--- src/rtl/fetch_pkg.sv ---
// ---------------------------------------------------------------------------
// fetch_pkg
// Shared constants and types for the instruction-fetch front end.
//   INSTR_W          : width of one VLIW bundle
//   PC_STEP          : fetch address increment per bundle
//   DEFAULT_RESET_PC : fetch address after reset
//   EXC_VECTOR       : exception vector, also used by the top-level PC select
//   fq_entry_t       : one bundle-queue entry {pc_next, instr}
// ---------------------------------------------------------------------------
package fetch_pkg;

  localparam int          INSTR_W          = 32;
  localparam logic [31:0] PC_STEP          = 32'd4;
  localparam logic [31:0] DEFAULT_RESET_PC = 32'd0;
  localparam logic [31:0] EXC_VECTOR       = 32'd60;

  // pc_next is the bundle address + 4, which is what IF/ID latches as the PC.
  typedef struct packed {
    logic [31:0]        pc_next;
    logic [INSTR_W-1:0] instr;
  } fq_entry_t;

endpackage

--- src/rtl/fetch_fifo.sv ---
// ---------------------------------------------------------------------------
// fetch_fifo
// Synchronous DEPTH-entry FIFO (DEPTH a power of two) with flush.
// Ports:
//   clk, reset (sync, active-low)
//   push/din   : write din when not full (or when full and popping)
//   pop/dout   : dout shows the head entry; pop advances when not empty
//   flush      : empties the FIFO, takes priority over push/pop
//   count      : current occupancy 0..DEPTH
//   full/empty : occupancy flags
// ---------------------------------------------------------------------------
module fetch_fifo #(
  parameter int WIDTH = 32,
  parameter int DEPTH = 4
) (
  input  logic                       clk,
  input  logic                       reset,
  input  logic                       push,
  input  logic                       pop,
  input  logic                       flush,
  input  logic [WIDTH-1:0]           din,
  output logic [WIDTH-1:0]           dout,
  output logic [$clog2(DEPTH+1)-1:0] count,
  output logic                       full,
  output logic                       empty
);

  localparam int PTR_W = $clog2(DEPTH);
  localparam int CNT_W = $clog2(DEPTH+1);
  localparam logic [PTR_W-1:0] PTR_ONE = 1;
  localparam logic [CNT_W-1:0] CNT_ONE = 1;

  logic [PTR_W-1:0] wr_ptr_q, wr_ptr_d;
  logic [PTR_W-1:0] rd_ptr_q, rd_ptr_d;
  logic [CNT_W-1:0] count_q, count_d;
  logic [WIDTH-1:0] mem_q [DEPTH];
  logic             do_push, do_pop;

  assign full    = (count_q == CNT_W'(DEPTH));
  assign empty   = (count_q == '0);
  assign do_pop  = pop && !empty;
  // A push into a full FIFO is legal when the same cycle pops.
  assign do_push = push && (!full || do_pop);

  always_comb begin
    // NOTE: every output of this block gets a default first, so no path
    // can leave one unassigned and infer a latch.
    wr_ptr_d = wr_ptr_q;
    rd_ptr_d = rd_ptr_q;
    count_d  = count_q;
    if (flush) begin
      wr_ptr_d = '0;
      rd_ptr_d = '0;
      count_d  = '0;
    end else begin
      if (do_push) wr_ptr_d = wr_ptr_q + PTR_ONE;
      if (do_pop)  rd_ptr_d = rd_ptr_q + PTR_ONE;
      case ({do_push, do_pop})
        2'b10:   count_d = count_q + CNT_ONE;
        2'b01:   count_d = count_q - CNT_ONE;
        default: ;
      endcase
    end
  end

  // NOTE: state flops use non-blocking assignments so every flop samples
  // the pre-edge values regardless of process ordering.
  always_ff @(posedge clk) begin
    if (!reset) begin
      wr_ptr_q <= '0;
      rd_ptr_q <= '0;
      count_q  <= '0;
    end else begin
      wr_ptr_q <= wr_ptr_d;
      rd_ptr_q <= rd_ptr_d;
      count_q  <= count_d;
    end
  end

  // NOTE: storage is deliberately not reset; occupancy is, and consumers
  // qualify dout with !empty.
  always_ff @(posedge clk) begin
    if (do_push && !flush) mem_q[wr_ptr_q] <= din;
  end

  assign dout  = mem_q[rd_ptr_q];
  assign count = count_q;

endmodule

--- src/rtl/fetch_queue.sv ---
// ---------------------------------------------------------------------------
// fetch_queue
// Instruction-fetch front end feeding the IF/ID register. Owns the fetch PC,
// issues pipelined imem requests under a credit limit, buffers returned
// bundles in order and presents them to decode with valid/ready. A redirect
// flushes the queue and drops every response still in flight.
// Ports:
//   clk, reset (sync, active-low)
//   redirect, redirect_pc      : restart fetch at {redirect_pc[31:2], 2'b00}
//   imem_req, imem_addr        : request out, accepted when imem_ready
//   imem_rvalid, imem_rdata    : in-order responses
//   dec_valid, dec_instr,
//   dec_pc, dec_ready          : bundle to decode, dec_pc = bundle addr + 4
// Build option:
//   FETCHQ_BYPASS_EN : a response arriving into an empty queue (and not being
//                      dropped) is presented to decode in the same cycle.
// ---------------------------------------------------------------------------
module fetch_queue
  import fetch_pkg::*;
#(
  parameter int          DEPTH    = 4,
  parameter logic [31:0] RESET_PC = DEFAULT_RESET_PC
) (
  input  logic        clk,
  input  logic        reset,
  input  logic        redirect,
  input  logic [31:0] redirect_pc,
  output logic        imem_req,
  output logic [31:0] imem_addr,
  input  logic        imem_ready,
  input  logic        imem_rvalid,
  input  logic [31:0] imem_rdata,
  output logic        dec_valid,
  output logic [31:0] dec_instr,
  output logic [31:0] dec_pc,
  input  logic        dec_ready
);

  localparam int CNT_W = $clog2(DEPTH+1);
  localparam logic [CNT_W-1:0] CNT_ONE = 1;

  logic [31:0]      fetch_pc_q, fetch_pc_d;
  logic [CNT_W-1:0] drop_q, drop_d;

  logic [CNT_W-1:0] q_count, inflight;
  logic             q_empty, a_empty;
  logic             unused_q_full, unused_a_full, unused_pc_lsbs;
  logic [CNT_W:0]   used;
  fq_entry_t        q_din, q_dout, dec_entry;
  logic [31:0]      a_dout;
  logic             accept, rsp_live, rsp_keep, q_push, q_pop;

  assign unused_pc_lsbs = ^redirect_pc[1:0];

  // Queue entries plus outstanding requests may never exceed DEPTH, which
  // is what guarantees every response has a free queue slot.
  assign used     = {1'b0, q_count} + {1'b0, inflight};
  assign imem_req = reset && !redirect && (used < (CNT_W+1)'(DEPTH));
  assign imem_addr = fetch_pc_q;
  assign accept   = imem_req && imem_ready;

  // A response with nothing outstanding is a protocol error and is ignored.
  assign rsp_live = imem_rvalid && !a_empty;
  // Old-stream responses (drop_q > 0) and any response in a redirect cycle
  // are discarded.
  assign rsp_keep = rsp_live && (drop_q == '0) && !redirect;

  assign q_din = '{pc_next: a_dout + PC_STEP, instr: imem_rdata};
  assign q_pop = dec_ready && !q_empty;

`ifdef FETCHQ_BYPASS_EN
  logic bypass_hit;
  assign bypass_hit = q_empty && rsp_keep;
  // A bypassed bundle that decode takes this cycle never enters the queue.
  assign q_push     = rsp_keep && !(bypass_hit && dec_ready);
  assign dec_valid  = !q_empty || bypass_hit;
`else
  assign q_push     = rsp_keep;
  assign dec_valid  = !q_empty;
`endif

  always_comb begin
    dec_entry = '0;
    if (!q_empty) dec_entry = q_dout;
`ifdef FETCHQ_BYPASS_EN
    else if (bypass_hit) dec_entry = q_din;
`endif
  end

  assign dec_instr = dec_entry.instr;
  assign dec_pc    = dec_entry.pc_next;

  always_comb begin
    fetch_pc_d = fetch_pc_q;
    drop_d     = drop_q;
    if (redirect) begin
      fetch_pc_d = {redirect_pc[31:2], 2'b00};
      // Everything still outstanding after this cycle belongs to the old
      // stream; drop_q <= inflight always, so this also covers redirects
      // that land while earlier drops are still pending.
      drop_d = inflight - (rsp_live ? CNT_ONE : '0);
    end else begin
      if (accept) fetch_pc_d = fetch_pc_q + PC_STEP;
      if (rsp_live && (drop_q != '0)) drop_d = drop_q - CNT_ONE;
    end
  end

  always_ff @(posedge clk) begin
    if (!reset) begin
      fetch_pc_q <= RESET_PC;
      drop_q     <= '0;
    end else begin
      fetch_pc_q <= fetch_pc_d;
      drop_q     <= drop_d;
    end
  end

  // Bundle queue.
  fetch_fifo #(.WIDTH($bits(fq_entry_t)), .DEPTH(DEPTH)) u_bundle_q (
    .clk   (clk),
    .reset (reset),
    .push  (q_push),
    .pop   (q_pop),
    .flush (redirect),
    .din   (q_din),
    .dout  (q_dout),
    .count (q_count),
    .full  (unused_q_full),
    .empty (q_empty)
  );

  // Request addresses in flight; its occupancy is the inflight counter.
  // Never flushed: dropped responses still retire their own entry.
  fetch_fifo #(.WIDTH(32), .DEPTH(DEPTH)) u_addr_q (
    .clk   (clk),
    .reset (reset),
    .push  (accept),
    .pop   (rsp_live),
    .flush (1'b0),
    .din   (fetch_pc_q),
    .dout  (a_dout),
    .count (inflight),
    .full  (unused_a_full),
    .empty (a_empty)
  );

endmodule

--- config.mk ---
export PLATFORM = asap7
export DESIGN_NAME = fetch_queue
export DESIGN_NICKNAME = d
export VERILOG_FILES = /design/src/rtl/fetch_pkg.sv /design/src/rtl/fetch_fifo.sv /design/src/rtl/fetch_queue.sv
export SDC_FILE = /design/constraint.sdc
export NUM_CORES = 1
export LEC_CHECK = 0
export BUFFER_PORTS_ARGS = -buffer_cell BUFx2_ASAP7_75t_R
export CAP_MARGIN = 25
export CORE_MARGIN = 0.5
export CORE_UTILIZATION = 49
export CORNER = TC
export CTS_BUF_LIST = BUFx8_ASAP7_75t_R
export DETAILED_ROUTE_END_ITERATION = 8
export PLACE_DENSITY_LB_ADDON = 0.05
export SLEW_MARGIN = 25
export SYNTH_ARGS = -nofsm -noshare
export SYNTH_HDL_FRONTEND = slang
export SYNTH_SLANG_ARGS = --single-unit
--- constraint.sdc ---
# times in ps, capacitances in fF
create_clock -name clk -period 500 [get_ports clk]
set_input_delay 75 -clock clk [delete_from_list [all_inputs] [get_ports clk]]
set_output_delay 75 -clock clk [all_outputs]
set_load 2 [all_outputs]
==> impl_metrics.prom <==
# TYPE chip_impl_metric gauge
chip_impl_metric{name="reg2reg_setup_slack",unit="ps"} 55
chip_impl_metric{name="post-route-period-util",unit=""} 0.980
chip_impl_info{name="unrepaired_setup_endpoints_after_global_routing",value="false"} 1
chip_impl_metric{name="critical_path_depth",unit=""} 4
chip_impl_info{name="r2r-end",value="u_bundle_q.mem_q[2][46]"} 1
chip_impl_metric{name="drtAntennaViolNets",unit=""} 0
chip_impl_metric{name="critPathMaxStageDelay",unit="ps"} 110
chip_impl_info{name="start_kind",value="flip-flop"} 1
chip_impl_metric{name="total_negative_slack",unit="ps"} 0
chip_impl_metric{name="async_reset_ff_frac",unit=""} 0
chip_impl_metric{name="timing_worst_slew_pin_value",unit="ps"} 194
chip_impl_info{name="post-synth-top-area-cell",value="DFFHQNx1_ASAP7_75t_R"} 1
chip_impl_metric{name="die-width",unit="um"} 25.6
chip_impl_info{name="synth.area.top_cells",value="DFFHQNx1_ASAP7_75t_R (41%), NAND2x1_ASAP7_75t_R (9.3%), AO21x1_ASAP7_75t_R (7.9%)"} 1
chip_impl_metric{name="clkSlewWorstSetupHoldPaths",unit="ps"} 15
chip_impl_metric{name="critical_path.max_fanout",unit=""} 72
chip_impl_info{name="cp_cell_sequence",value="BUFx10 > OA211x2 > OA21x2 > BUFx2"} 1
chip_impl_info{name="clockRootBuffer",value="BUFx8_ASAP7_75t_R"} 1
chip_impl_metric{name="synthesis.area_per_instance",unit="um2"} 0.126
chip_impl_metric{name="drt_drc_violations_left",unit=""} 0
chip_impl_metric{name="die_y",unit="um"} 25.6
chip_impl_metric{name="finClkSkew",unit="ps"} 5.89
chip_impl_metric{name="timing.critical_path.arrival",unit="ps"} 415
chip_impl_metric{name="routed_wl",unit="um"} 6020
chip_impl_metric{name="num-nets-final",unit=""} 2493
chip_impl_metric{name="gpl.final_weighted_congestion",unit=""} 0.566
chip_impl_metric{name="htree_num_levels",unit=""} 2
chip_impl_metric{name="routed-wl-m4",unit="um"} 451
chip_impl_metric{name="overflow",unit=""} 0
chip_impl_metric{name="routedLengthm2",unit="um"} 2570
chip_impl_metric{name="cts_max_path_buffers",unit=""} 3
chip_impl_metric{name="initial_core_util",unit=""} 0.492
chip_impl_metric{name="total_leakage_power",unit="nW"} 301
chip_impl_info{name="slowest_stage_cell_crit_path",value="DFFHQNx3_ASAP7_75t_R"} 1
chip_impl_metric{name="drive_above_1_share",unit=""} 0.371
chip_impl_metric{name="grt_pass1_wl",unit="um"} 9300
chip_impl_metric{name="io_pins",unit=""} 168
chip_impl_metric{name="cts.sinks",unit=""} 419
chip_impl_metric{name="placementRows",unit=""} 91
chip_impl_metric{name="report.final.setup_viol",unit=""} 0
chip_impl_metric{name="maxClockFrequency",unit="MHz"} 2040
chip_impl_metric{name="synthDominantCellAreaShare",unit=""} 0.412
chip_impl_metric{name="reg2reg_depth",unit=""} 9
chip_impl_metric{name="area_growth_syn_to_layout",unit="%"} 7.21
chip_impl_metric{name="timing.max_slew.rel_slack",unit=""} 0.393
chip_impl_metric{name="first_global_vias",unit=""} 18300
chip_impl_info{name="criticalPathCategory",value="reg -> out"} 1
chip_impl_metric{name="post_cts.resized_instances",unit=""} 0
chip_impl_metric{name="synth.lib_cells_used.distinct",unit=""} 40
chip_impl_metric{name="insertedDiodeCount",unit=""} 0
chip_impl_metric{name="pwr_density_cell",unit="nW/um2"} 9730
chip_impl_metric{name="yosysWarningCount",unit=""} 1
chip_impl_metric{name="timing.critical_path.required",unit="ps"} 425
chip_impl_metric{name="route.detailed.vias_per_inst",unit=""} 7.50
chip_impl_info{name="synth_common_cells",value="DFFHQNx1_ASAP7_75t_R (419), NAND2x1_ASAP7_75t_R (317), AO21x1_ASAP7_75t_R (268)"} 1
chip_impl_metric{name="drtPass1Iterations",unit=""} 4
chip_impl_metric{name="num_vias",unit=""} 19800
chip_impl_metric{name="drt-wirelength-per-cell",unit="um"} 2.28
chip_impl_metric{name="final_max_slew_viol_count",unit=""} 0
chip_impl_metric{name="max_cap_viols",unit=""} 0
chip_impl_metric{name="initialDrtViolationCount",unit=""} 485
chip_impl_info{name="worst_path_dominant_cell_family",value="flip-flops"} 1
chip_impl_metric{name="fin_crit",unit="ps"} 490
chip_impl_metric{name="cp.buffers_inverters",unit=""} 2
chip_impl_metric{name="numCtsBuffers",unit=""} 52
chip_impl_metric{name="dieArea",unit="um2"} 656
chip_impl_metric{name="postSynthCellCount",unit=""} 2350
chip_impl_metric{name="timing_hold_violations_final",unit=""} 0
chip_impl_info{name="run_status",value="finished, final reports clean"} 1
chip_impl_metric{name="m3RoutedLength",unit="um"} 2850
chip_impl_metric{name="clkLatencyLatePin",unit="ps"} 88
chip_impl_info{name="commonest_register_cell_after_synthesis",value="DFFHQNx1_ASAP7_75t_R"} 1
chip_impl_info{name="cts_tree",value="built"} 1
chip_impl_metric{name="buffer_ports.inserted",unit=""} 161
chip_impl_metric{name="detailedPlacementHpwl",unit="um"} 3770
chip_impl_info{name="min-delay-path-class",value="in -> reg"} 1
chip_impl_metric{name="postCtsSetupRepairBufs",unit=""} 0
chip_impl_metric{name="core",unit="um2"} 604
chip_impl_metric{name="synth_area",unit="um2"} 297
chip_impl_info{name="crit_path_end",value="dec_pc[21]"} 1
chip_impl_metric{name="pin_count_of_the_biggest_net_entering_global_routing",unit=""} 116
chip_impl_info{name="type_of_element_capturing_the_critical_path",value="output pin"} 1
chip_impl_metric{name="vdd.ir_drop.worst",unit="uV"} 2560
chip_impl_metric{name="cts_hold_buf",unit=""} 0
chip_impl_metric{name="synth-seq-cells",unit=""} 419
chip_impl_metric{name="yosysSeqAreaShare",unit=""} 0.412
chip_impl_info{name="synth_most_common_cell",value="DFFHQNx1_ASAP7_75t_R"} 1
chip_impl_metric{name="postLayoutCoreUtil",unit=""} 0.527
chip_impl_metric{name="grt.total_usage",unit=""} 0.110
state kept, by name, indices dropped and copies added (netlist names), named ones only:
| register | cells |
|---|---|
| u_bundle_q.mem_q | 248 |
| u_addr_q.mem_q | 120 |
| imem_addr | 30 |
| drop_q | 3 |
| u_addr_q.count | 3 |
| u_bundle_q.count | 3 |
| u_addr_q.rd_ptr_q | 2 |
| u_addr_q.wr_ptr_q | 2 |
| u_bundle_q.rd_ptr_q | 2 |
| u_bundle_q.wr_ptr_q | 2 |
area by class of cell:
cell class                 count  area [um2]
fill                        3187         285
multi-input combinational   1531         151
sequential                   419         122
timing repair buffer         201        17.2
clock buffer                  65        11.4
inverter                     214        9.39
tap                          182        5.31
clock inverter                24        1.18
tie                            4       0.175
through the flow:
step	hold slack, ps	setup slack [ps]	instance area (um2)	cells	power [mW]
after floorplan	56.4	120	297	2353	2.22
after global placement	59.7	60.7	306	2551	2.32
after detailed placement	59.9	59.6	306	2551	2.32
after CTS	1.74	37.6	318	2640	3.11
after global routing	0.529	4.04	318	2640	3.20
final	8.57	9.82	318	2640	3.10
cell families after synthesis:
group,Yosys count,synth area share
flip-flops,419,0.412
other,1,0.000147
adder cells (fa/ha/maj),1,0.000442
AO/OA/AOI/OAI,747,0.269
AND/OR/NAND/NOR,758,0.227
XOR/XNOR,25,0.0136
buffers and inverters,399,0.0781
worst reg2reg max path, stage by stage, from the launching register on:
cell and delay (ps):
DFFHQNx2_ASAP7_75t_R 91, BUFx3_ASAP7_75t_R 49, NAND2x1_ASAP7_75t_R 18, OA211x2_ASAP7_75t_R 31, OA222x2_ASAP7_75t_R 48, AND4x1_ASAP7_75t_R 70
BUFx3_ASAP7_75t_R 39, AND3x1_ASAP7_75t_R 27, XNOR2x2_ASAP7_75t_R 40, AO21x1_ASAP7_75t_R 24
where the power goes:
part | switching, mW | total [mW] | internal (mW)
Clock | 0.354 | 0.801 | 0.447
Combinational | 0.373 | 0.871 | 0.498
Sequential | 0.138 | 1.42 | 1.29
Total | 0.865 | 3.10 | 2.23
metal layers:
layer | part of all wire | global-route usage | up-vias
M1 | - | - | 7999
M2 | 0.43 | 0.267 | 10800
M3 | 0.47 | 0.221 | 836
M4 | 0.075 | 0.0244 | 160
M5 | 0.024 | 0.0216 | 2
M6 | 0 | 0.0000981 | 0
M7 | 0 | 0.000172 | -
cells in the final DEF (no fill, tap or decap), types with 7 or more instances in the layout:
cell type / netlist / routed
AND2x2_ASAP7_75t_R: 166 / 166
AND3x1_ASAP7_75t_R: 34 / 34
AND4x1_ASAP7_75t_R: 22 / 22
AO211x2_ASAP7_75t_R: 20 / 20
AO21x1_ASAP7_75t_R: 268 / 268
AO22x1_ASAP7_75t_R: 8 / 8
AO32x1_ASAP7_75t_R: 17 / 17
AOI211x1_ASAP7_75t_R: 7 / 7
BUFx2_ASAP7_75t_R: 175 / 161
BUFx3_ASAP7_75t_R: 7 / 23
BUFx6f_ASAP7_75t_R: 3 / 13
BUFx8_ASAP7_75t_R: 0 / 65
DFFHQNx1_ASAP7_75t_R: 419 / 416
INVx1_ASAP7_75t_R: 213 / 230
NAND2x1_ASAP7_75t_R: 317 / 317
NOR2x1_ASAP7_75t_R: 153 / 153
OA211x2_ASAP7_75t_R: 169 / 169
OA21x2_ASAP7_75t_R: 222 / 222
OAI21x1_ASAP7_75t_R: 9 / 9
OR2x2_ASAP7_75t_R: 18 / 18
OR3x1_ASAP7_75t_R: 24 / 24
OR4x1_ASAP7_75t_R: 9 / 9
XNOR2x2_ASAP7_75t_R: 17 / 17
XOR2x2_ASAP7_75t_R: 7 / 7
worst min-delay path by stage:
stage,from,endpoint,slack (ps),cells past startpoint
5_1_grt,redirect_pc[15],imem_addr[15],0.5,2
3_5_place_dp,u_bundle_q.mem_q[2][63],u_bundle_q.mem_q[2][63],60,1
4_1_cts,redirect_pc[23],imem_addr[23],2,2
2_1_floorplan,u_bundle_q.mem_q[2][63],u_bundle_q.mem_q[2][63],56,1
6_report,redirect_pc[15],imem_addr[15],9,2
3_3_place_gp,u_bundle_q.mem_q[2][63],u_bundle_q.mem_q[2][63],60,1
Power figures use the tool's default switching activity.
